Note: the PDK is modified. The flow below ran on ASAP7 with modified .lib files, in which the cells' delays, pin capacitances and power were randomly rescaled. The results are therefore not those of the original ASAP7. The other PDK files (.lef, .gds, wire RC) are unchanged.

[src/rtl/bus_arbiter.sv]
// bus_arbiter: shares the processor-side bus between the CPU M-stage and
// the DMA engine. The CPU owns the bus by default. The DMA engine is forced
// onto the bus after a bounded wait, and its tenure is capped at MAX_BURST
// beats, after which the CPU gets at least one guaranteed cycle.
// Ownership comes from registered state only. Every output is derived
// combinationally from that state and the current inputs.

module bus_arbiter #(
    parameter int unsigned STARVE_LIMIT = 32'd8,
    parameter int unsigned MAX_BURST    = 32'd16
) (
    input  logic        clk,
    input  logic        reset,
    input  logic        cpu_req,
    input  logic        cpu_we,
    input  logic [31:0] cpu_addr,
    input  logic [31:0] cpu_wd,
    output logic [31:0] cpu_rd,
    output logic        cpu_stall,
    input  logic        dma_req,
    input  logic        dma_we,
    input  logic        dma_last,
    input  logic [31:0] dma_addr,
    input  logic [31:0] dma_wd,
    output logic        dma_gnt,
    output logic [31:0] dma_rd,
    output logic        dma_err,
    output logic [31:0] PrAddr,
    output logic [31:0] PrWD,
    output logic        PrWE,
    input  logic [31:0] PrRD
);

    // The starvation counter only needs to reach STARVE_LIMIT-1, because
    // the hand-over happens at that value. The beat counter must hold a
    // full MAX_BURST.
    localparam int unsigned SW = (STARVE_LIMIT > 32'd1) ? $clog2(STARVE_LIMIT) : 32'd1;
    localparam int unsigned BW = $clog2(MAX_BURST + 32'd1);

    localparam logic [SW-1:0] STARVE_LAST = SW'(STARVE_LIMIT - 32'd1);
    localparam logic [BW-1:0] BURST_LAST  = BW'(MAX_BURST - 32'd1);

    typedef enum logic [1:0] {
        S_CPU   = 2'd0,
        S_DMA   = 2'd1,
        S_YIELD = 2'd2
    } state_t;

    state_t          state_r;
    logic [SW-1:0]   starve_cnt_r;
    logic [BW-1:0]   beat_cnt_r;

    logic            dma_owns_s;
    logic            cpu_mapped_s;
    logic            dma_mapped_s;

    // System map: DM, DEV0 and DEV1 windows; everything else is unmapped.
    function automatic logic addr_mapped(input logic [31:0] a);
        logic hit;
        hit = 1'b0;
        if (a <= 32'h0000_2FFF) begin
            hit = 1'b1;
        end else if ((a >= 32'h0000_7F00) && (a <= 32'h0000_7F0B)) begin
            hit = 1'b1;
        end else if ((a >= 32'h0000_7F10) && (a <= 32'h0000_7F1B)) begin
            hit = 1'b1;
        end else begin
            hit = 1'b0;
        end
        return hit;
    endfunction

    // Ownership FSM with the starvation and burst-length counters.
    always_ff @(posedge clk or posedge reset) begin
        if (reset) begin
            state_r      <= S_CPU;
            starve_cnt_r <= '0;
            beat_cnt_r   <= '0;
        end else begin
            case (state_r)
                S_CPU: begin
                    beat_cnt_r <= '0;
                    if (dma_req == 1'b0) begin
                        starve_cnt_r <= '0;
                        state_r      <= S_CPU;
                    end else if ((cpu_req == 1'b0) || (starve_cnt_r == STARVE_LAST)) begin
                        starve_cnt_r <= '0;
                        state_r      <= S_DMA;
                    end else begin
                        starve_cnt_r <= starve_cnt_r + SW'(1);
                        state_r      <= S_CPU;
                    end
                end
                S_DMA: begin
                    starve_cnt_r <= '0;
                    if (dma_req == 1'b0) begin
                        state_r <= S_CPU;
                    end else begin
                        beat_cnt_r <= beat_cnt_r + BW'(1);
                        // A last beat ends the tenure even if it also hits the cap.
                        if (dma_last == 1'b1) begin
                            state_r <= S_CPU;
                        end else if (beat_cnt_r == BURST_LAST) begin
                            state_r <= S_YIELD;
                        end else begin
                            state_r <= S_DMA;
                        end
                    end
                end
                S_YIELD: begin
                    starve_cnt_r <= '0;
                    beat_cnt_r   <= '0;
                    state_r      <= S_CPU;
                end
                default: begin
                    starve_cnt_r <= '0;
                    beat_cnt_r   <= '0;
                    state_r      <= S_CPU;
                end
            endcase
        end
    end

    // Bus steering and handshakes. The reset gating keeps grant and write
    // enable low for the whole time reset is high.
    always_comb begin
        dma_owns_s   = (state_r == S_DMA);
        cpu_mapped_s = addr_mapped(cpu_addr);
        dma_mapped_s = addr_mapped(dma_addr);

        PrAddr    = 32'h0000_0000;
        PrWD      = 32'h0000_0000;
        PrWE      = 1'b0;
        cpu_rd    = 32'h0000_0000;
        dma_rd    = 32'h0000_0000;
        cpu_stall = 1'b0;
        dma_gnt   = 1'b0;
        dma_err   = 1'b0;

        if (dma_owns_s) begin
            PrAddr = dma_addr;
            PrWD   = dma_wd;
            dma_rd = PrRD;
        end else begin
            PrAddr = cpu_addr;
            PrWD   = cpu_wd;
            cpu_rd = PrRD;
        end

        if (reset) begin
            PrWE      = 1'b0;
            cpu_stall = 1'b0;
            dma_gnt   = 1'b0;
            dma_err   = 1'b0;
        end else if (dma_owns_s) begin
            PrWE      = dma_req & dma_we & dma_mapped_s;
            cpu_stall = cpu_req;
            dma_gnt   = dma_req;
            dma_err   = dma_req & ~dma_mapped_s;
        end else begin
            PrWE      = cpu_req & cpu_we & cpu_mapped_s;
            cpu_stall = 1'b0;
            dma_gnt   = 1'b0;
            dma_err   = 1'b0;
        end
    end

endmodule

[config.mk]
export PLATFORM = asap7
export DESIGN_NAME = bus_arbiter
export DESIGN_NICKNAME = d
export VERILOG_FILES = /design/src/rtl/bus_arbiter.sv
export SDC_FILE = /design/constraint.sdc
export NUM_CORES = 1
export LEC_CHECK = 0
export BUFFER_PORTS_ARGS = -buffer_cell BUFx2_ASAP7_75t_R
export CAP_MARGIN = 25
export CORE_MARGIN = 1
export CORE_UTILIZATION = 38
export CORNER = TC
export CTS_BUF_LIST = BUFx16f_ASAP7_75t_R
export DETAILED_ROUTE_END_ITERATION = 6
export HOLD_SLACK_MARGIN = 3.0
export PLACE_DENSITY_LB_ADDON = 0.1
export SLEW_MARGIN = 20
export SYNTH_ARGS = -nofsm -noshare
export SYNTH_HDL_FRONTEND = slang
export SYNTH_SLANG_ARGS = --single-unit
export TC_NLDM_LIB_FILES = /design/modified/asap7sc7p5t_AO_RVT_TT_nldm_211120.lib /design/modified/asap7sc7p5t_INVBUF_RVT_TT_nldm_220122.lib /design/modified/asap7sc7p5t_OA_RVT_TT_nldm_211120.lib /design/modified/asap7sc7p5t_SIMPLE_RVT_TT_nldm_211120.lib /design/modified/asap7sc7p5t_SEQ_RVT_TT_nldm_220123.lib
[constraint.sdc]
# times in ps, capacitances in fF
create_clock -name clk -period 690 [get_ports clk]
set_input_delay 103.5 -clock clk [delete_from_list [all_inputs] [get_ports clk]]
set_output_delay 103.5 -clock clk [all_outputs]
set_load 0.5 [all_outputs]
[asap7_excerpts/config.mk]
# Some lines of asap7/config.mk
# A value set with ?= is a default, which the design's own settings replace.
export DONT_USE_CELLS          = *x1p*_ASAP7* *xp*_ASAP7*
export DONT_USE_CELLS          += SDF* ICG*
export PLACE_DENSITY ?= 0.60
export MIN_ROUTING_LAYER       ?= M2
export MIN_CLK_ROUTING_LAYER   ?= M4
export MAX_ROUTING_LAYER       ?= M7
[asap7_excerpts/tech.lef]
# Some lines of asap7/lef/asap7_tech_1x_201209.lef
LAYER M1
  TYPE ROUTING ;
  DIRECTION VERTICAL ;
  PITCH 0.036 ;
  WIDTH 0.018 ;
END M1
LAYER M2
  TYPE ROUTING ;
  DIRECTION HORIZONTAL ;
  WIDTH 0.018 ;
  PITCH 0.045 0.036 ;
END M2
LAYER M3
  TYPE ROUTING ;
  DIRECTION VERTICAL ;
  PITCH 0.036 ;
  WIDTH 0.018 ;
END M3
LAYER M4
  TYPE ROUTING ;
  DIRECTION HORIZONTAL ;
  PITCH 0.048 ;
  WIDTH 0.024 ;
END M4
LAYER M5
  TYPE ROUTING ;
  DIRECTION VERTICAL ;
  PITCH 0.048 ;
  WIDTH 0.024 ;
END M5
LAYER M6
  TYPE ROUTING ;
  DIRECTION HORIZONTAL ;
  PITCH 0.064 ;
  WIDTH 0.032 ;
END M6
LAYER M7
  TYPE ROUTING ;
  DIRECTION VERTICAL ;
  PITCH 0.064 ;
  WIDTH 0.032 ;
  TYPE ROUTING ;
  DIRECTION VERTICAL ;
END M7
# Some lines of asap7/lef/asap7sc7p5t_28_R_1x_220121a.lef
SITE asap7sc7p5t
  CLASS CORE ;
  SIZE 0.054 BY 0.270 ;
END asap7sc7p5t
[asap7_excerpts/setRC.tcl]
# Some lines of asap7/setRC.tcl
# Resistance in kohm and capacitance in fF, per um of wire. Final timing uses extracted values instead.
set_layer_rc -layer M2 -resistance 4.62311E-02 -capacitance 1.84542E-01
set_layer_rc -layer M3 -resistance 3.63251E-02 -capacitance 1.53955E-01
set_layer_rc -layer M4 -resistance 2.03083E-02 -capacitance 1.89434E-01
set_layer_rc -layer M5 -resistance 1.93005E-02 -capacitance 1.71593E-01
set_layer_rc -layer M6 -resistance 1.18619E-02 -capacitance 1.76146E-01
set_layer_rc -layer M7 -resistance 1.25311E-02 -capacitance 1.47030E-01
set_wire_rc -signal -resistance 3.23151E-02 -capacitance 1.73323E-01
set_wire_rc -clock -resistance 5.13971E-02 -capacitance 1.44549E-01
[asap7_excerpts/modified/cells.lib]
/* Modified .lib (not the original ASAP7 values) */
/* Excerpt of the modified library that the flow read. Cells: for some kinds of gate, the type with
   the most instances after synthesis of run 1. Some cells of the worst setup path after layout of
   run 1 are included. Some of that path's arcs have their delay table, with only the index points
   near the path's slews and loads. The other tables are samples, cut to their first index points.
   All files have the units and conditions of the first. Other cells, attributes and tables are
   omitted. */
/* /design/modified/asap7sc7p5t_AO_RVT_TT_nldm_211120.lib (modified) */
library (asap7sc7p5t_AO_RVT_TT_nldm_211120) {
  delay_model : table_lookup;
  capacitive_load_unit (1,ff);
  leakage_power_unit : "1pW";
  time_unit : "1ps";
  voltage_unit : "1V";
  nom_voltage : 0.7;
  lu_table_template (delay_template_7x7_x1) {
    variable_1 : input_net_transition;
    variable_2 : total_output_net_capacitance;
  }
  power_lut_template (power_template_7x7_x1) {
    variable_1 : input_transition_time;
    variable_2 : total_output_net_capacitance;
  }
  cell (AO21x1_ASAP7_75t_R) {
    area : 0.08748;
    leakage_power () {
      value : 225.679;
    }
    pin (Y) {
      direction : output;
      function : "(A1 * A2) + (B)";
      max_capacitance : 46.08;
      internal_power () {
        related_pin : "B";
        when : "(!A1 * !A2)";
        rise_power (power_template_7x7_x1) {
          index_1 ("5, 10");
          index_2 ("0.72, 1.44, 2.88");
          values ( \
            "0.132404, 0.137715, 0.142063", \
            "0.126955, 0.131965, 0.136473" \
          );
        }
      }
    }
    pin (A1) {
      direction : input;
      capacitance : 0.745074;
      rise_capacitance : 0.745074;
      fall_capacitance : 0.733622;
    }
    pin (A2) {
      direction : input;
      capacitance : 0.763827;
      rise_capacitance : 0.763827;
      fall_capacitance : 0.763277;
    }
    pin (B) {
      direction : input;
      capacitance : 0.764788;
      rise_capacitance : 0.756443;
      fall_capacitance : 0.764788;
    }
  }
  cell (AOI21x1_ASAP7_75t_R) {
    area : 0.11664;
    pin (Y) {
      direction : output;
      function : "(!A1 * !B) + (!A2 * !B)";
      max_capacitance : 23.04;
      timing () {
        related_pin : "A1";
        timing_sense : negative_unate;
        timing_type : combinational;
        cell_rise (delay_template_7x7_x1) {
          index_1 ("20, 40");
          index_2 ("0.36, 0.72, 1.44, 2.88");
          values ( \
            "13.1687, 15.296, 19.1283, 25.8186", \
            "16.2683, 18.8704, 23.4282, 31.3966" \
          );
        }
      }
    }
    pin (A1) {
      direction : input;
      capacitance : 1.49078;
      rise_capacitance : 1.47243;
      fall_capacitance : 1.49078;
    }
    pin (A2) {
      direction : input;
      capacitance : 1.29081;
      rise_capacitance : 1.29081;
      fall_capacitance : 1.2897;
    }
    pin (B) {
      direction : input;
      capacitance : 1.52006;
      rise_capacitance : 1.52006;
      fall_capacitance : 1.51742;
    }
  }
}
/* /design/modified/asap7sc7p5t_INVBUF_RVT_TT_nldm_220122.lib (modified) */
library (asap7sc7p5t_INVBUF_RVT_TT_nldm_211120) {
  lu_table_template (delay_template_7x7_x1) {
    variable_1 : input_net_transition;
    variable_2 : total_output_net_capacitance;
  }
  cell (BUFx2_ASAP7_75t_R) {
    area : 0.0729;
    leakage_power () {
      value : 222.374;
    }
    pin (Y) {
      direction : output;
      function : "A";
      max_capacitance : 92.16;
    }
    pin (A) {
      direction : input;
      capacitance : 0.699905;
      rise_capacitance : 0.699905;
      fall_capacitance : 0.699841;
    }
  }
  cell (BUFx6f_ASAP7_75t_R) {
    area : 0.1458;
    pin (Y) {
      direction : output;
      function : "A";
      max_capacitance : 184.32;
      timing () {
        related_pin : "A";
        timing_sense : positive_unate;
        timing_type : combinational;
        cell_fall (delay_template_7x7_x1) {
          index_1 ("20, 40");
          index_2 ("23.04, 46.08, 92.16");
          values ( \
            "43.1193, 59.3824, 91.4756", \
            "51.1321, 67.3738, 99.6282" \
          );
        }
      }
    }
    pin (A) {
      direction : input;
      capacitance : 1.57576;
      rise_capacitance : 1.57421;
      fall_capacitance : 1.57576;
    }
  }
  cell (INVx1_ASAP7_75t_R) {
    area : 0.04374;
    leakage_power () {
      value : 95.667;
    }
    pin (Y) {
      direction : output;
      function : "!A";
      max_capacitance : 46.08;
      timing () {
        related_pin : "A";
        timing_sense : negative_unate;
        timing_type : combinational;
        cell_rise (delay_template_7x7_x1) {
          index_1 ("5, 10");
          index_2 ("0.72, 1.44, 2.88");
          values ( \
            "5.87108, 8.36506, 13.2392", \
            "7.39446, 9.87351, 14.716" \
          );
        }
      }
    }
    pin (A) {
      direction : input;
      capacitance : 0.607529;
      rise_capacitance : 0.607529;
      fall_capacitance : 0.607254;
    }
  }
}
/* /design/modified/asap7sc7p5t_OA_RVT_TT_nldm_211120.lib (modified) */
library (asap7sc7p5t_OA_RVT_TT_nldm_211120) {
  lu_table_template (delay_template_7x7_x1) {
    variable_1 : input_net_transition;
    variable_2 : total_output_net_capacitance;
  }
  cell (OAI21x1_ASAP7_75t_R) {
    area : 0.11664;
    leakage_power () {
      value : 316.592;
    }
    pin (Y) {
      direction : output;
      function : "(!A1 * !A2) + (!B)";
      max_capacitance : 46.08;
      timing () {
        related_pin : "A1";
        timing_sense : negative_unate;
        timing_type : combinational;
        cell_rise (delay_template_7x7_x1) {
          index_1 ("5, 10");
          index_2 ("0.72, 1.44");
          values ( \
            "11.4681, 14.6314", \
            "13.1519, 16.347" \
          );
        }
      }
    }
    pin (A1) {
      direction : input;
      capacitance : 1.49062;
      rise_capacitance : 1.49062;
      fall_capacitance : 1.47005;
    }
    pin (A2) {
      direction : input;
      capacitance : 1.27635;
      rise_capacitance : 1.27635;
      fall_capacitance : 1.27625;
    }
    pin (B) {
      direction : input;
      capacitance : 1.67592;
      rise_capacitance : 1.67306;
      fall_capacitance : 1.67592;
    }
  }
}
/* /design/modified/asap7sc7p5t_SIMPLE_RVT_TT_nldm_211120.lib (modified) */
library (asap7sc7p5t_SIMPLE_RVT_TT_nldm_211120) {
  lu_table_template (delay_template_7x7_x1) {
    variable_1 : input_net_transition;
    variable_2 : total_output_net_capacitance;
  }
  power_lut_template (power_template_7x7_x1) {
    variable_1 : input_transition_time;
    variable_2 : total_output_net_capacitance;
  }
  cell (AND2x4_ASAP7_75t_R) {
    area : 0.1458;
    pin (Y) {
      direction : output;
      function : "(A * B)";
      max_capacitance : 184.32;
      timing () {
        related_pin : "A";
        timing_sense : positive_unate;
        timing_type : combinational;
        cell_fall (delay_template_7x7_x1) {
          index_1 ("40, 80, 160, 320");
          index_2 ("5.76, 11.52");
          values ( \
            "49.7503, 57.4546", \
            "63.9284, 71.9186", \
            "84.0643, 92.536", \
            "111.99, 121.324" \
          );
        }
      }
    }
    pin (A) {
      direction : input;
      capacitance : 1.17624;
      rise_capacitance : 1.17624;
      fall_capacitance : 1.15016;
    }
    pin (B) {
      direction : input;
      capacitance : 1.13438;
      rise_capacitance : 1.13327;
      fall_capacitance : 1.13438;
    }
  }
  cell (AND3x1_ASAP7_75t_R) {
    area : 0.08748;
    leakage_power () {
      value : 221.672;
    }
    pin (Y) {
      direction : output;
      function : "(A * B * C)";
      max_capacitance : 46.08;
      internal_power () {
        related_pin : "C";
        rise_power (power_template_7x7_x1) {
          index_1 ("5, 10");
          index_2 ("0.72, 1.44, 2.88");
          values ( \
            "0.114418, 0.119409, 0.124774", \
            "0.110656, 0.115418, 0.120815" \
          );
        }
      }
    }
    pin (A) {
      direction : input;
      capacitance : 0.678218;
      rise_capacitance : 0.677467;
      fall_capacitance : 0.678218;
    }
    pin (B) {
      direction : input;
      capacitance : 0.635967;
      rise_capacitance : 0.635967;
      fall_capacitance : 0.622266;
    }
    pin (C) {
      direction : input;
      capacitance : 0.635133;
      rise_capacitance : 0.635133;
      fall_capacitance : 0.620169;
    }
  }
  cell (NAND2x1_ASAP7_75t_R) {
    area : 0.08748;
    leakage_power () {
      value : 122.256;
    }
    pin (Y) {
      direction : output;
      function : "(!A) + (!B)";
      max_capacitance : 46.08;
      timing () {
        related_pin : "A";
        timing_sense : negative_unate;
        timing_type : combinational;
        cell_rise (delay_template_7x7_x1) {
          index_1 ("5, 10");
          index_2 ("0.72, 1.44, 2.88");
          values ( \
            "13.8015, 17.7439, 25.4333", \
            "16.083, 20.1548, 27.8185" \
          );
        }
      }
    }
    pin (A) {
      direction : input;
      capacitance : 1.27734;
      rise_capacitance : 1.27734;
      fall_capacitance : 1.23062;
    }
    pin (B) {
      direction : input;
      capacitance : 1.27753;
      rise_capacitance : 1.27561;
      fall_capacitance : 1.27753;
    }
  }
  cell (NOR2x1_ASAP7_75t_R) {
    area : 0.08748;
    leakage_power () {
      value : 102.578;
    }
    pin (Y) {
      direction : output;
      function : "(!A * !B)";
      max_capacitance : 46.08;
      timing () {
        related_pin : "A";
        timing_sense : negative_unate;
        timing_type : combinational;
        cell_rise (delay_template_7x7_x1) {
          index_1 ("5, 10");
          index_2 ("0.72, 1.44");
          values ( \
            "11.0154, 14.3454", \
            "12.8, 16.1562" \
          );
        }
      }
    }
    pin (A) {
      direction : input;
      capacitance : 1.04141;
      rise_capacitance : 1.00229;
      fall_capacitance : 1.04141;
    }
    pin (B) {
      direction : input;
      capacitance : 1.05787;
      rise_capacitance : 1.05787;
      fall_capacitance : 1.0553;
    }
  }
  cell (OR4x1_ASAP7_75t_R) {
    area : 0.10206;
    leakage_power () {
      value : 151.006;
    }
    pin (Y) {
      direction : output;
      function : "(A) + (B) + (C) + (D)";
      max_capacitance : 46.08;
      timing () {
        related_pin : "D";
        timing_sense : positive_unate;
        timing_type : combinational;
        cell_fall (delay_template_7x7_x1) {
          index_1 ("10, 20, 40");
          index_2 ("1.44, 2.88");
          values ( \
            "45.4997, 52.6914", \
            "47.5546, 54.7456", \
            "51.261, 58.4155" \
          );
        }
      }
    }
    pin (A) {
      direction : input;
      capacitance : 0.703487;
      rise_capacitance : 0.703487;
      fall_capacitance : 0.699148;
    }
    pin (B) {
      direction : input;
      capacitance : 0.651189;
      rise_capacitance : 0.638467;
      fall_capacitance : 0.651189;
    }
    pin (C) {
      direction : input;
      capacitance : 0.646377;
      rise_capacitance : 0.633694;
      fall_capacitance : 0.646377;
    }
    pin (D) {
      direction : input;
      capacitance : 0.669334;
      rise_capacitance : 0.654655;
      fall_capacitance : 0.669334;
    }
  }
  cell (TIEHIx1_ASAP7_75t_R) {
    area : 0.04374;
    leakage_power () {
      value : 1.44677;
    }
    pin (H) {
      direction : output;
      function : "1";
    }
  }
  cell (XNOR2x2_ASAP7_75t_R) {
    area : 0.16038;
    leakage_power () {
      value : 484.901;
    }
    pin (Y) {
      direction : output;
      function : "(A * B) + (!A * !B)";
      max_capacitance : 92.16;
      timing () {
        related_pin : "A";
        timing_sense : positive_unate;
        timing_type : combinational;
        when : "B";
        cell_rise (delay_template_7x7_x1) {
          index_1 ("5, 10, 20");
          index_2 ("1.44, 2.88");
          values ( \
            "18.769, 21.9366", \
            "19.7586, 22.9258", \
            "21.6855, 24.8422" \
          );
        }
      }
    }
    pin (A) {
      direction : input;
      capacitance : 1.14773;
      rise_capacitance : 1.1427;
      fall_capacitance : 1.14773;
    }
    pin (B) {
      direction : input;
      capacitance : 1.10961;
      rise_capacitance : 1.10961;
      fall_capacitance : 0.986209;
    }
  }
}
/* /design/modified/asap7sc7p5t_SEQ_RVT_TT_nldm_220123.lib (modified) */
library (asap7sc7p5t_SEQ_RVT_TT_nldm_220123) {
  lu_table_template (delay_template_7x7) {
    variable_1 : input_net_transition;
    variable_2 : total_output_net_capacitance;
  }
  power_lut_template (passive_power_template_7x1) {
    variable_1 : input_transition_time;
  }
  cell (DFFASRHQNx1_ASAP7_75t_R) {
    area : 0.37908;
    leakage_power () {
      value : 366.465;
    }
    pin (QN) {
      direction : output;
      function : "IQN";
      max_capacitance : 46.08;
      timing () {
        related_pin : "CLK";
        timing_sense : non_unate;
        timing_type : rising_edge;
        cell_fall (delay_template_7x7) {
          index_1 ("5, 10, 20");
          index_2 ("1.44, 2.88, 5.76");
          values ( \
            "45.9251, 53.1007, 63.7098", \
            "47.2877, 54.4669, 65.0759", \
            "49.9414, 57.1219, 67.7328" \
          );
        }
      }
    }
    pin (CLK) {
      direction : input;
      capacitance : 0.439754;
      rise_capacitance : 0.439754;
      fall_capacitance : 0.438041;
      internal_power () {
        when : "(!D * !RESETN * !SETN * !QN)";
        rise_power (passive_power_template_7x1) {
          index_1 ("5, 10");
          values ( \
            "0.341778, 0.338058" \
          );
        }
      }
    }
    pin (D) {
      direction : input;
      capacitance : 0.533595;
      rise_capacitance : 0.533595;
      fall_capacitance : 0.530817;
    }
    pin (RESETN) {
      direction : input;
      capacitance : 0.7028;
      rise_capacitance : 0.7028;
      fall_capacitance : 0.700458;
    }
    pin (SETN) {
      direction : input;
      capacitance : 1.02548;
      rise_capacitance : 1.02338;
      fall_capacitance : 1.02548;
    }
    ff (IQN,IQNN) {
      clear : "!SETN";
      clocked_on : "CLK";
      next_state : "!D";
      preset : "!RESETN";
    }
  }
}
Results with the modified .lib:
### Yosys cells after proc, flatten, opt, wreduce, memory -nomap -nowiden

Cells that the tools add are included.

| storage, ports and cells | value |
|---|---|
| flip-flop bits (word level) | 10 |
| logic and storage cells | 61 |
| input port bits | 167 |

| cells by class | value |
|---|---|
| mux-type cells | 29 |
| bitwise operators | 7 |
| add/subtract/negate cells | 2 |
| equality and inequality tests | 4 |
| order comparisons | 10 |
| reductions and logical operators | 6 |

Operators by type and width:

| kind | count |
|---|---|
| 32-bit by 15-bit >= comparator with 1-bit output (second input constant) | 4 |
| 32-bit by 15-bit less-or-equal comparator with 1-bit output (second input constant) | 4 |
| 32-bit two-way mux | 4 |
| 32-bit by 14-bit less-or-equal comparator with 1-bit output (second input constant) | 2 |
| 1-bit two-way mux | 16 |
| 5-bit two-way mux | 2 |
| 3-bit two-way mux | 3 |
| 2-bit two-way mux | 3 |
| 5-bit by 1-bit adder with 5-bit output (second input constant) | 1 |
| 1-bit bitwise AND | 5 |
| 5-bit by 4-bit == test with 1-bit output (second input constant) | 1 |
| 1-bit logical AND | 4 |
| 2-bit one-hot mux with 2 select lines | 1 |
| 3-bit by 1-bit adder with 3-bit output (second input constant) | 1 |
| 3-bit == test (second input constant) | 1 |
| 2-bit by 1-bit == test with 1-bit output (second input constant) | 1 |
| 2-bit logical NOT | 1 |
| 2-bit != test (second input constant) | 1 |
| 1-bit NOT | 2 |
| 1-bit logical OR | 1 |

### Logic depth before layout (Yosys ltp)

Gate-level depths: netlist of run 1.

| logic depth | value |
|---|---|
| word-level depth | 9 |
| depth in mapped cells | 5 |
| depth with buffers taken out | 5 |

### Least setup slack after synthesis of run 1

No wires, ideal clock.

| timing path | value |
|---|---|
| kind | input port to output port |
| start | input dma_addr[31] |
| end | output PrWE |
| arrival | 300.1 ps |
| stages | 5 |
| data required time | 586.5 ps |
| setup slack | 286.4 ps |
| path through | OR4x1 OR5x1 OR3x1 OR5x1 AOI21x1 |

| between the ends | value |
|---|---|
| word-level cells in the longest chain between the ends | 8 |

Ends and longest elaborated chain:

| element | line | text |
|---|---|---|
| start, declared | 23 | `input logic [31:0] dma_addr,` |
| 32-bit by 15-bit >= comparator with 1-bit output or 32-bit by 15-bit less-or-equal comparator with 1-bit output (tied branches) | 65 | `end else if ((a >= 32'h0000_7F10) && (a <= 32'h0000_7F1B)) begin` |
| 1-bit logical AND | 65 |  |
| 1-bit two-way mux | 65 |  |
| 1-bit two-way mux | 63 | `end else if ((a >= 32'h0000_7F00) && (a <= 32'h0000_7F0B)) begin` |
| 1-bit two-way mux * | 61 | `if (a <= 32'h0000_2FFF) begin` |
| 1-bit bitwise AND * | 156 | `PrWE = dma_req & dma_we & dma_mapped_s;` |
| 1-bit two-way mux * | 155 | `end else if (dma_owns_s) begin` |
| 1-bit two-way mux * | 150 | `if (reset) begin` |
| end, declared | 30 | `output logic PrWE,` |

Mark *: on every way between the ends. The rest lies on a longest branch, timed or not.

### Final worst setup path of run 1

| timing path | value |
|---|---|
| start | register state_r[1] |
| end | output PrWE |

| between the ends | value |
|---|---|
| word-level cells in the longest chain between the ends | 3 |

Ends and longest elaborated chain:

| element | line | text |
|---|---|---|
| start, declared | 49 | `state_t state_r;` |
| start signal, assigned | 76 | `state_r <= S_CPU;` |
| start signal, assigned | 85 | `state_r <= S_CPU;` |
| start signal, assigned | 88 | `state_r <= S_DMA;` |
| 2-bit by 1-bit == test with 1-bit output | 127 | `dma_owns_s = (state_r == S_DMA);` |
| 1-bit two-way mux | 155 |  |
| 1-bit two-way mux | 150 |  |

Every way passes these cells.

### Use of the excerpt's cells after synthesis of run 1

Instances and area:

| library cell | count | total area (sq um) |
|---|---|---|
| AND3x1 | 104 | 9.098 |
| AO21x1 | 65 | 5.686 |
| BUFx2 | 29 | 2.114 |
| DFFASRHQNx1 | 10 | 3.791 |
| INVx1 | 9 | 0.394 |
| OR4x1 | 8 | 0.816 |
| NAND2x1 | 4 | 0.350 |
| OAI21x1 | 3 | 0.350 |
| XNOR2x2 | 2 | 0.321 |
| AOI21x1 | 2 | 0.233 |
| AND2x4 | 1 | 0.146 |
| NOR2x1 | 1 | 0.087 |
| TIEHIx1 | 1 | 0.044 |
| types not in the excerpt (12) | 63 | 6.080 |
| all cells | 302 | 29.510 |

### Worst setup path after layout of run 1, arc by arc

With extracted wires. A load is pins plus wire; the timer also models wire resistance, so a delay can differ from the table's value at that load.

| start of the path | value |
|---|---|
| kind | flip-flop to output port |
| clock arrival at the launching flip-flop | 46.1 ps |

Arc by arc:

| library cell | arc | edge in and out | wire delay to the input (ps) | input slew (ps) | output load (fF) | cell delay (ps) |
|---|---|---|---|---|---|---|
| DFFASRHQNx1 | CLK -> QN | rise -> fall | 0.0 | 9.5 | 4.04 | 58.5 |
| BUFx6f | A -> Y | fall -> fall | 0.2 | 37.3 | 81.75 | 79.2 |
| AND2x4 | A -> Y | fall -> fall | 22.1 | 156.7 | 5.92 | 83.2 |
| OR4x1 | C -> Y | fall -> fall | 0.9 | 28.2 | 0.77 | 44.6 |
| OR4x1 | D -> Y | fall -> fall | 0.1 | 15.5 | 1.68 | 47.8 |
| AOI21x1 | A1 -> Y | fall -> rise | 0.2 | 23.0 | 0.76 | 16.0 |
| BUFx2 | A -> Y | rise -> rise | 0.1 | 18.6 | 0.94 | 26.1 |

| at the end point | value |
|---|---|
| arrival | 425.0 ps |
| data required time | 586.5 ps |
| setup slack | 161.5 ps |

Results with the modified .lib:
==> metrics.txt, run 1 <==
# TYPE chip_impl_metric gauge
chip_impl_metric{name="power.static_leakage",unit="nW"} 82.6
chip_impl_metric{name="cp.depth",unit=""} 6
chip_impl_metric{name="ys.warnings.count",unit=""} 1
chip_impl_metric{name="finish.net_count",unit=""} 754
chip_impl_metric{name="postSynthAreaPerCell",unit="um^2"} 0.0977
chip_impl_metric{name="yosysSeqAreaShare",unit="%"} 12.8
chip_impl_metric{name="post_synthesis_sequential_element_count",unit=""} 10
chip_impl_metric{name="switching_share",unit="%"} 26.2
chip_impl_metric{name="io_buffers",unit=""} 298
chip_impl_metric{name="dp_hpwl",unit="um"} 1230
chip_impl_info{name="main_combinational_cell_family_by_area_after_synthesis",value="simple AND/OR/NAND/NOR gates"} 1
chip_impl_metric{name="finalSetupViolations",unit=""} 0
chip_impl_info{name="synth.largest_area_cell",value="AND3x1_ASAP7_75t_R"} 1
chip_impl_metric{name="vdd_drop_max",unit="mV"} 1.28
chip_impl_metric{name="globalRouteOverflowTotal",unit=""} 0
chip_impl_metric{name="gpl.final_weighted_congestion",unit=""} 0.617
chip_impl_metric{name="power.density_cell_area",unit="nW/um^2"} 3220
chip_impl_metric{name="cts_setup_buffers",unit=""} 0
chip_impl_metric{name="final_max_slew_viol_count",unit=""} 0
chip_impl_metric{name="setup-tns-final",unit="ps"} 0
chip_impl_metric{name="path_buf_inv",unit=""} 2
chip_impl_metric{name="cts.hold.buffers_added",unit=""} 0
chip_impl_metric{name="post_route_skew",unit="ps"} 1.59
chip_impl_metric{name="ctsLongestPathBuffers",unit=""} 2
chip_impl_metric{name="initialDrtViolationCount",unit=""} 152
chip_impl_metric{name="post_synthesis_xor_xnor_area_fraction",unit="%"} 2.17
chip_impl_metric{name="design.die.area",unit="um^2"} 117
chip_impl_info{name="post_synth_main_area_contributors",value="AND3x1_ASAP7_75t_R, AO21x1_ASAP7_75t_R, DFFASRHQNx1_ASAP7_75t_R"} 1
chip_impl_metric{name="worstSkewPairLatency",unit="ps"} 47
chip_impl_metric{name="global_route_wire_length_before_repair",unit="um"} 2050
chip_impl_metric{name="setup_ws",unit="ps"} 161
chip_impl_info{name="critical_path.endpoint",value="PrWE"} 1
chip_impl_metric{name="synth_adder_area_share",unit="%"} 0
chip_impl_metric{name="dr_total_vias",unit=""} 4324
chip_impl_metric{name="worstPathMaxFanout",unit=""} 100
chip_impl_metric{name="synthesized_area_fraction_occupied_by_ao_oa_aoi_and_oai_cells",unit="%"} 23.0
chip_impl_metric{name="ff2ff_path_depth",unit=""} 5
chip_impl_info{name="outcome",value="finished, final reports clean"} 1
chip_impl_metric{name="place_worst_setup_slack",unit="ps"} 222
chip_impl_metric{name="timing.critical_path.required",unit="ps"} 587
chip_impl_metric{name="slack_of_the_worst_reg_to_reg_path",unit="ps"} 369
chip_impl_metric{name="final.hold.worst_slack",unit="ps"} 72.3
chip_impl_info{name="min-delay-path-class",value="flip-flop to flip-flop"} 1
chip_impl_metric{name="yosys.area.top_type_share",unit="%"} 30.8
chip_impl_metric{name="final.min_clock_period",unit="ps"} 529
chip_impl_info{name="cpMaxStageDelayCell",value="AND2x4_ASAP7_75t_R"} 1
chip_impl_metric{name="p_sw",unit="W"} 0.0000445
chip_impl_metric{name="place_inst",unit=""} 646
chip_impl_metric{name="combinationalPowerShare",unit="%"} 60.0
chip_impl_metric{name="via_count_of_the_first_global_routing_pass",unit=""} 4101
chip_impl_metric{name="power.sequential.fraction",unit="%"} 8.4
chip_impl_info{name="timing.critical_path.cells",value="BUFx6f > AND2x4 > OR4x1 > OR4x1 > AOI21x1 > BUFx2"} 1
chip_impl_metric{name="design.core.area",unit="um^2"} 75.6
chip_impl_metric{name="netlist_area",unit="um^2"} 29.5
chip_impl_info{name="worstSetupStartpointType",value="flip-flop"} 1
chip_impl_info{name="cts_tree",value="built"} 1
chip_impl_metric{name="power.clock.fraction",unit="%"} 31.6
chip_impl_metric{name="fill_cells",unit=""} 461
chip_impl_info{name="crit-reg2reg-launch",value="state_r[0]"} 1
chip_impl_info{name="cts.root.buffer_cell",value="BUFx16f_ASAP7_75t_R"} 1
chip_impl_info{name="critPathCaptureType",value="output pin"} 1
chip_impl_metric{name="detail-route-antenna-nets",unit=""} 0
chip_impl_metric{name="drc",unit=""} 0
chip_impl_metric{name="post_cts_resize_count",unit=""} 0
chip_impl_metric{name="routed_wirelength",unit="um"} 1450
chip_impl_metric{name="crit_path_max_incr_delay",unit="ps"} 83
chip_impl_metric{name="initial_utilization",unit="%"} 39.0
chip_impl_metric{name="fp.dieH",unit="um"} 10.8
chip_impl_metric{name="clock-sinks",unit=""} 10
chip_impl_info{name="rsz0062_at_grt",value="no"} 1
chip_impl_metric{name="ctsHtreeMaxLevel",unit=""} 1
chip_impl_metric{name="fin_cells",unit=""} 650
chip_impl_metric{name="maxCapViolCount",unit=""} 0
chip_impl_metric{name="cts.reportedPaths.clkPinSlew",unit="ps"} 10
chip_impl_metric{name="timing.fmax",unit="GHz"} 1.89
chip_impl_metric{name="timing.slew.headroom",unit="%"} 41.0
chip_impl_metric{name="avgViaCountPerCell",unit=""} 6.65
chip_impl_metric{name="areaGrowthSynthToFinish",unit="%"} 78.9
chip_impl_metric{name="wire_per_inst",unit="um"} 2.24
chip_impl_info{name="crit_family",value="simple AND/OR/NAND/NOR gates"} 1
chip_impl_metric{name="timing_hold_violations_final",unit=""} 0
chip_impl_metric{name="detailedRoute.firstPassIterationCount",unit=""} 4
chip_impl_metric{name="boundaryPins",unit=""} 299
chip_impl_metric{name="worstMarginPinSlew",unit="ps"} 189
chip_impl_info{name="startpoint",value="state_r[1]"} 1
chip_impl_metric{name="cts_made_buffers",unit=""} 3
chip_impl_metric{name="antenna_cells",unit=""} 0
chip_impl_metric{name="post_synth_num_cell_types",unit=""} 25
chip_impl_info{name="timing.rr.end",value="state_r[0]"} 1
chip_impl_info{name="worst_path_most_repeated_cell",value="OR4x1_ASAP7_75t_R"} 1
chip_impl_metric{name="yosys.area_share.simple",unit="%"} 52.5
chip_impl_metric{name="die_x",unit="um"} 10.8
chip_impl_metric{name="groute.usage.overall",unit="%"} 14.0
chip_impl_metric{name="final_core_util",unit="%"} 69.8
chip_impl_metric{name="fraction_of_layout_cells_with_a_size_suffix_above_1",unit="%"} 60.4
chip_impl_metric{name="final.period_utilization",unit="%"} 76.6
chip_impl_metric{name="fp-row-count",unit=""} 32
chip_impl_metric{name="power_report.internal_total",unit="W"} 0.000125
chip_impl_info{name="path_class",value="flip-flop to output pin"} 1
chip_impl_metric{name="pin_count_of_the_biggest_net_entering_global_routing",unit=""} 101
chip_impl_metric{name="worst-endpoint-arrival",unit="ps"} 425
chip_impl_metric{name="synth_cells",unit=""} 302
==> worst min-delay path, stage by stage (launching register included) <==
cell,delay (ps)
DFFASRHQNx1_ASAP7_75t_R,47
OAI21x1_ASAP7_75t_R,11
AND3x1_ASAP7_75t_R,24
==> cell usage in the layout (no fill, tap or decap) <==
master | netlist | final
AOI21x1_ASAP7_75t_R | 2 | 2
NAND2x2_ASAP7_75t_R | 1 | 1
OR4x1_ASAP7_75t_R | 8 | 8
AOI211x1_ASAP7_75t_R | 1 | 1
OR5x1_ASAP7_75t_R | 6 | 6
OR3x1_ASAP7_75t_R | 5 | 5
DFFASRHQNx1_ASAP7_75t_R | 10 | 10
AND4x1_ASAP7_75t_R | 3 | 3
NOR2x1_ASAP7_75t_R | 1 | 1
OA21x2_ASAP7_75t_R | 2 | 2
NAND2x1_ASAP7_75t_R | 4 | 4
INVx1_ASAP7_75t_R | 9 | 10
AND2x2_ASAP7_75t_R | 38 | 38
OA33x2_ASAP7_75t_R | 1 | 1
XOR2x2_ASAP7_75t_R | 2 | 2
BUFx16f_ASAP7_75t_R | 0 | 3
BUFx2_ASAP7_75t_R | 29 | 298
TIEHIx1_ASAP7_75t_R | 1 | 10
AND3x1_ASAP7_75t_R | 104 | 104
BUFx6f_ASAP7_75t_R | 0 | 4
XNOR2x2_ASAP7_75t_R | 2 | 2
OR2x2_ASAP7_75t_R | 1 | 1
AO21x1_ASAP7_75t_R | 65 | 65
AND2x4_ASAP7_75t_R | 1 | 1
OAI21x1_ASAP7_75t_R | 3 | 3
INVx2_ASAP7_75t_R | 1 | 1
==> state kept, by name, indices dropped and copies added, names as in the netlist <==
signal	cells
state_r	2
beat_cnt_r	5
starve_cnt_r	3
==> worst min path at each step <==
stage,start,end,slack (ps),cells past startpoint
2_1_floorplan,starve_cnt_r[2],starve_cnt_r[2],70,2
3_3_place_gp,starve_cnt_r[2],starve_cnt_r[2],71,2
3_5_place_dp,starve_cnt_r[2],starve_cnt_r[2],72,2
4_1_cts,starve_cnt_r[2],starve_cnt_r[2],73,2
5_1_grt,starve_cnt_r[2],starve_cnt_r[2],76,2
6_report,starve_cnt_r[2],starve_cnt_r[2],72,2
==> kinds of logic (layout without fill, tap and decap cells) <==
group                  Yosys count  count (layout)
AND/OR/NAND/NOR                172             172
AO/OA/AOI/OAI                   74              74
buffers and inverters           41             316
flip-flops                      10              10
XOR/XNOR                         4               4
other                            1              10
==> routing by layer <==
layer	share of wire (%)	track usage, %	routed length, um
M2	28	25.0	403
M3	42	25.9	605
M4	20	10.1	287
M5	11	8.67	157
M6	0	0	0
M7	0	0	0
==> area by class of cell <==
| cell class | instances | area (um^2) | area share, % |
|---|---|---|---|
| sequential | 10 | 3.79 | 7.18 |
| multi-input combinational | 250 | 22.9 | 43.4 |
| inverter | 10 | 0.452 | 0.856 |
| timing repair buffer | 302 | 22.3 | 42.3 |
| tie | 10 | 0.437 | 0.829 |
| clock buffer | 3 | 0.962 | 1.82 |
| clock inverter | 1 | 0.0437 | 0.0829 |
| tap | 64 | 1.87 | 3.53 |
==> power groups by stage <==
| stage | combinational (W) | sequential [W] | clock [W] |
|---|---|---|---|
| 5_1_grt | 0.000105 | 0.0000143 | 0.0000545 |
| 3_3_place_gp | 0.000101 | 0.0000145 | 0 |
| 3_5_place_dp | 0.000102 | 0.0000145 | 0 |
| 4_1_cts | 0.000102 | 0.0000143 | 0.0000538 |
| 6_report | 0.000102 | 0.0000143 | 0.0000537 |
| 2_1_floorplan | 0.0000445 | 0.0000144 | 0 |
==> per-stage QoR <==
stage | total power [W] | instance area (um^2)
after floorplan | 0.0000589 | 29.9
after global placement | 0.000116 | 51.8
after detailed placement | 0.000116 | 51.8
after CTS | 0.000170 | 52.8
after global routing | 0.000174 | 52.8
final | 0.000170 | 52.8
==> cells in the mapped netlist <==
cell / count
AND3x1_ASAP7_75t_R: 104
AO21x1_ASAP7_75t_R: 65
AND2x2_ASAP7_75t_R: 38
BUFx2_ASAP7_75t_R: 29
DFFASRHQNx1_ASAP7_75t_R: 10
INVx1_ASAP7_75t_R: 9
OR4x1_ASAP7_75t_R: 8
OR5x1_ASAP7_75t_R: 6
OR3x1_ASAP7_75t_R: 5
NAND2x1_ASAP7_75t_R: 4
AND4x1_ASAP7_75t_R: 3
OAI21x1_ASAP7_75t_R: 3
AOI21x1_ASAP7_75t_R: 2
BUFx3_ASAP7_75t_R: 2
OA21x2_ASAP7_75t_R: 2
XNOR2x2_ASAP7_75t_R: 2
XOR2x2_ASAP7_75t_R: 2
AND2x4_ASAP7_75t_R: 1
AOI211x1_ASAP7_75t_R: 1
INVx2_ASAP7_75t_R: 1
NAND2x2_ASAP7_75t_R: 1
NOR2x1_ASAP7_75t_R: 1
OA33x2_ASAP7_75t_R: 1
OR2x2_ASAP7_75t_R: 1
TIEHIx1_ASAP7_75t_R: 1
No activity file was read; power rests on OpenSTA's default activity.
==> run 2: changes to the inputs <==
--- a/config.mk
+++ b/config.mk
@@ -8,7 +8,7 @@
 export BUFFER_PORTS_ARGS = -buffer_cell BUFx2_ASAP7_75t_R
 export CAP_MARGIN = 25
 export CORE_MARGIN = 1
-export CORE_UTILIZATION = 38
+export CORE_UTILIZATION = 35
 export CORNER = TC
 export CTS_BUF_LIST = BUFx16f_ASAP7_75t_R
 export DETAILED_ROUTE_END_ITERATION = 6
==> constraint.sdc (replaced) <==
# times in ps, capacitances in fF
create_clock -name clk -period 540 [get_ports clk]
set_input_delay 81 -clock clk [delete_from_list [all_inputs] [get_ports clk]]
set_output_delay 81 -clock clk [all_outputs]
set_load 0.5 [all_outputs]
Results with the modified .lib:
==> run 2 against run 1 <==
Effect of this change:
- cell area is 0.39% higher
- highest routed layer unchanged
- flip-flop and latch count stayed put
- critical path type unchanged
- utilization down 4.7 points
==> metrics.txt, run 2 (synthesized netlist as in run 1, its figures left out) <==
# TYPE chip_impl_metric gauge
chip_impl_info{name="outcome",value="finished, final reports clean"} 1
chip_impl_metric{name="initialDrtViolationCount",unit=""} 113
chip_impl_metric{name="io_buffers",unit=""} 298
chip_impl_metric{name="routed_wirelength",unit="um"} 1450
chip_impl_metric{name="vdd_drop_max",unit="mV"} 1.99
chip_impl_metric{name="ctsHtreeMaxLevel",unit=""} 1
chip_impl_metric{name="timing.critical_path.required",unit="ps"} 459
chip_impl_metric{name="wire_per_inst",unit="um"} 2.21
chip_impl_metric{name="timing.slew.headroom",unit="%"} 56.9
chip_impl_metric{name="post_route_skew",unit="ps"} 1.62
chip_impl_metric{name="final.period_utilization",unit="%"} 85.9
chip_impl_metric{name="cts.reportedPaths.clkPinSlew",unit="ps"} 10
chip_impl_metric{name="worstPathMaxFanout",unit=""} 63
chip_impl_metric{name="cts.hold.buffers_added",unit=""} 0
chip_impl_info{name="rsz0062_at_grt",value="no"} 1
chip_impl_metric{name="globalRouteOverflowTotal",unit=""} 0
chip_impl_metric{name="cts_setup_buffers",unit=""} 0
chip_impl_metric{name="fp.dieH",unit="um"} 11.2
chip_impl_metric{name="fin_cells",unit=""} 655
chip_impl_metric{name="boundaryPins",unit=""} 299
chip_impl_metric{name="power.density_cell_area",unit="nW/um^2"} 4100
chip_impl_metric{name="groute.usage.overall",unit="%"} 13.2
chip_impl_info{name="path_class",value="flip-flop to output pin"} 1
chip_impl_metric{name="dr_total_vias",unit=""} 4282
chip_impl_metric{name="worst-endpoint-arrival",unit="ps"} 383
chip_impl_info{name="startpoint",value="state_r[0]"} 1
chip_impl_metric{name="detail-route-antenna-nets",unit=""} 0
chip_impl_metric{name="antenna_cells",unit=""} 0
chip_impl_metric{name="die_x",unit="um"} 11.2
chip_impl_metric{name="timing_hold_violations_final",unit=""} 0
chip_impl_metric{name="largest_register_ff_count",unit=""} 5
chip_impl_metric{name="setup_ws",unit="ps"} 76.3
chip_impl_metric{name="fraction_of_layout_cells_with_a_size_suffix_above_1",unit="%"} 60.6
chip_impl_metric{name="setup-tns-final",unit="ps"} 0
chip_impl_metric{name="global_route_wire_length_before_repair",unit="um"} 2130
chip_impl_metric{name="slack_of_the_worst_reg_to_reg_path",unit="ps"} 251
chip_impl_metric{name="via_count_of_the_first_global_routing_pass",unit=""} 4126
chip_impl_info{name="timing.rr.end",value="state_r[1]"} 1
chip_impl_metric{name="fill_cells",unit=""} 539
chip_impl_metric{name="place_worst_setup_slack",unit="ps"} 120
chip_impl_metric{name="design.die.area",unit="um^2"} 125
chip_impl_metric{name="pin_count_of_the_biggest_net_entering_global_routing",unit=""} 64
chip_impl_metric{name="dp_hpwl",unit="um"} 1220
chip_impl_info{name="crit-reg2reg-launch",value="state_r[0]"} 1
chip_impl_metric{name="clock-sinks",unit=""} 10
chip_impl_info{name="cts.root.buffer_cell",value="BUFx16f_ASAP7_75t_R"} 1
chip_impl_metric{name="finalSetupViolations",unit=""} 0
chip_impl_metric{name="cts_made_buffers",unit=""} 3
chip_impl_metric{name="drc",unit=""} 0
chip_impl_metric{name="detailedRoute.firstPassIterationCount",unit=""} 2
chip_impl_metric{name="gpl.final_weighted_congestion",unit=""} 0.611
chip_impl_metric{name="seq_area",unit="um^2"} 3.79
chip_impl_metric{name="design.core.area",unit="um^2"} 81.3
chip_impl_metric{name="worstSkewPairLatency",unit="ps"} 47
chip_impl_metric{name="final.hold.worst_slack",unit="ps"} 65.2
chip_impl_info{name="register_with_the_highest_flop_count",value="beat_cnt_r"} 1
chip_impl_metric{name="areaGrowthSynthToFinish",unit="%"} 79.6
chip_impl_metric{name="fp-row-count",unit=""} 33
chip_impl_metric{name="post_cts_resize_count",unit=""} 0
chip_impl_info{name="min-delay-path-class",value="input pin to asynchronous set/reset pin"} 1
chip_impl_metric{name="power.static_leakage",unit="nW"} 83.0
chip_impl_metric{name="final.min_clock_period",unit="ps"} 464
chip_impl_metric{name="timing.fmax",unit="GHz"} 2.16
chip_impl_metric{name="multiInputGateArea",unit="um^2"} 22.9
chip_impl_metric{name="maxCapViolCount",unit=""} 0
chip_impl_metric{name="ctsLongestPathBuffers",unit=""} 2
chip_impl_info{name="critical_path.endpoint",value="PrAddr[16]"} 1
chip_impl_info{name="worstSetupStartpointType",value="flip-flop"} 1
chip_impl_metric{name="avgViaCountPerCell",unit=""} 6.54
chip_impl_info{name="layout_common_cells",value="BUFx2_ASAP7_75t_R, AND3x1_ASAP7_75t_R, AO21x1_ASAP7_75t_R"} 1
chip_impl_info{name="cts_tree",value="built"} 1
chip_impl_info{name="reg.largest.list",value="beat_cnt_r: 5 flops, starve_cnt_r: 3 flops, state_r: 2 flops"} 1
chip_impl_metric{name="place_inst",unit=""} 651
chip_impl_metric{name="final_max_slew_viol_count",unit=""} 0
chip_impl_info{name="mostFrequentLayoutCell",value="BUFx2_ASAP7_75t_R"} 1
chip_impl_metric{name="worstMarginPinSlew",unit="ps"} 138
chip_impl_metric{name="finish.net_count",unit=""} 757
chip_impl_metric{name="initial_utilization",unit="%"} 36.3
chip_impl_metric{name="ff2ff_path_depth",unit=""} 5
chip_impl_info{name="critPathCaptureType",value="output pin"} 1
run 2: cell count changes in the layout (fill, tap and decap cells not counted):
cell                delta
BUFx3_ASAP7_75t_R      +5
BUFx6f_ASAP7_75t_R     -2
run 2: power by group:
| part | internal, W | leakage, nW | switching (W) |
|---|---|---|---|
| Clock | 0.0000570 | 2.55 | 0.0000123 |
| Combinational | 0.0000857 | 78.6 | 0.0000438 |
| Sequential | 0.0000174 | 1.84 | 0.000000845 |
run 2: cell type report:
class	count	area share [%]
Multi-Input combinational cell	250	43.3
Sequential cell	10	7.15
Tap cell	66	3.63
Clock buffer	3	1.82
Clock inverter	1	0.0825
Inverter	10	0.853
Timing Repair Buffer	305	42.4
Tie cell	10	0.825
run 2: per-stage QoR:
stage / instance area, um^2 / util (%) / total power (W)
3_5_place_dp: 52.0 / 63.9 / 0.000148
3_3_place_gp: 52.0 / 63.9 / 0.000148
5_1_grt: 53.0 / 65.2 / 0.000224
2_1_floorplan: 29.9 / - / 0.0000752
4_1_cts: 53.0 / 65.2 / 0.000218
6_report: 53.0 / 65.2 / 0.000217
run 2: critical path, cell delays in order (launching register included):
cell	delay [ps]
DFFASRHQNx1_ASAP7_75t_R	53
INVx2_ASAP7_75t_R	57
BUFx6f_ASAP7_75t_R	75
AND3x1_ASAP7_75t_R	61
AO21x1_ASAP7_75t_R	23
BUFx2_ASAP7_75t_R	26
run 2: how the worst min path moves through the flow:
stage | from | endpoint
4_1_cts | reset | state_r[1]
5_1_grt | reset | state_r[1]
2_1_floorplan | starve_cnt_r[2] | starve_cnt_r[2]
3_5_place_dp | starve_cnt_r[2] | starve_cnt_r[2]
6_report | reset | beat_cnt_r[1]
3_3_place_gp | starve_cnt_r[2] | starve_cnt_r[2]
run 2: metal layers:
layer  part of all wire, %  wire (um)  vias up  GRT usage [%]
M1                       -          -     1654              -
M2                      30        431     2050           25.0
M3                      41        595      427           23.9
M4                      19        269      151           9.19
M5                      10        148        0           7.52
M6                       0          0        0              0
M7                       0          0        -              0
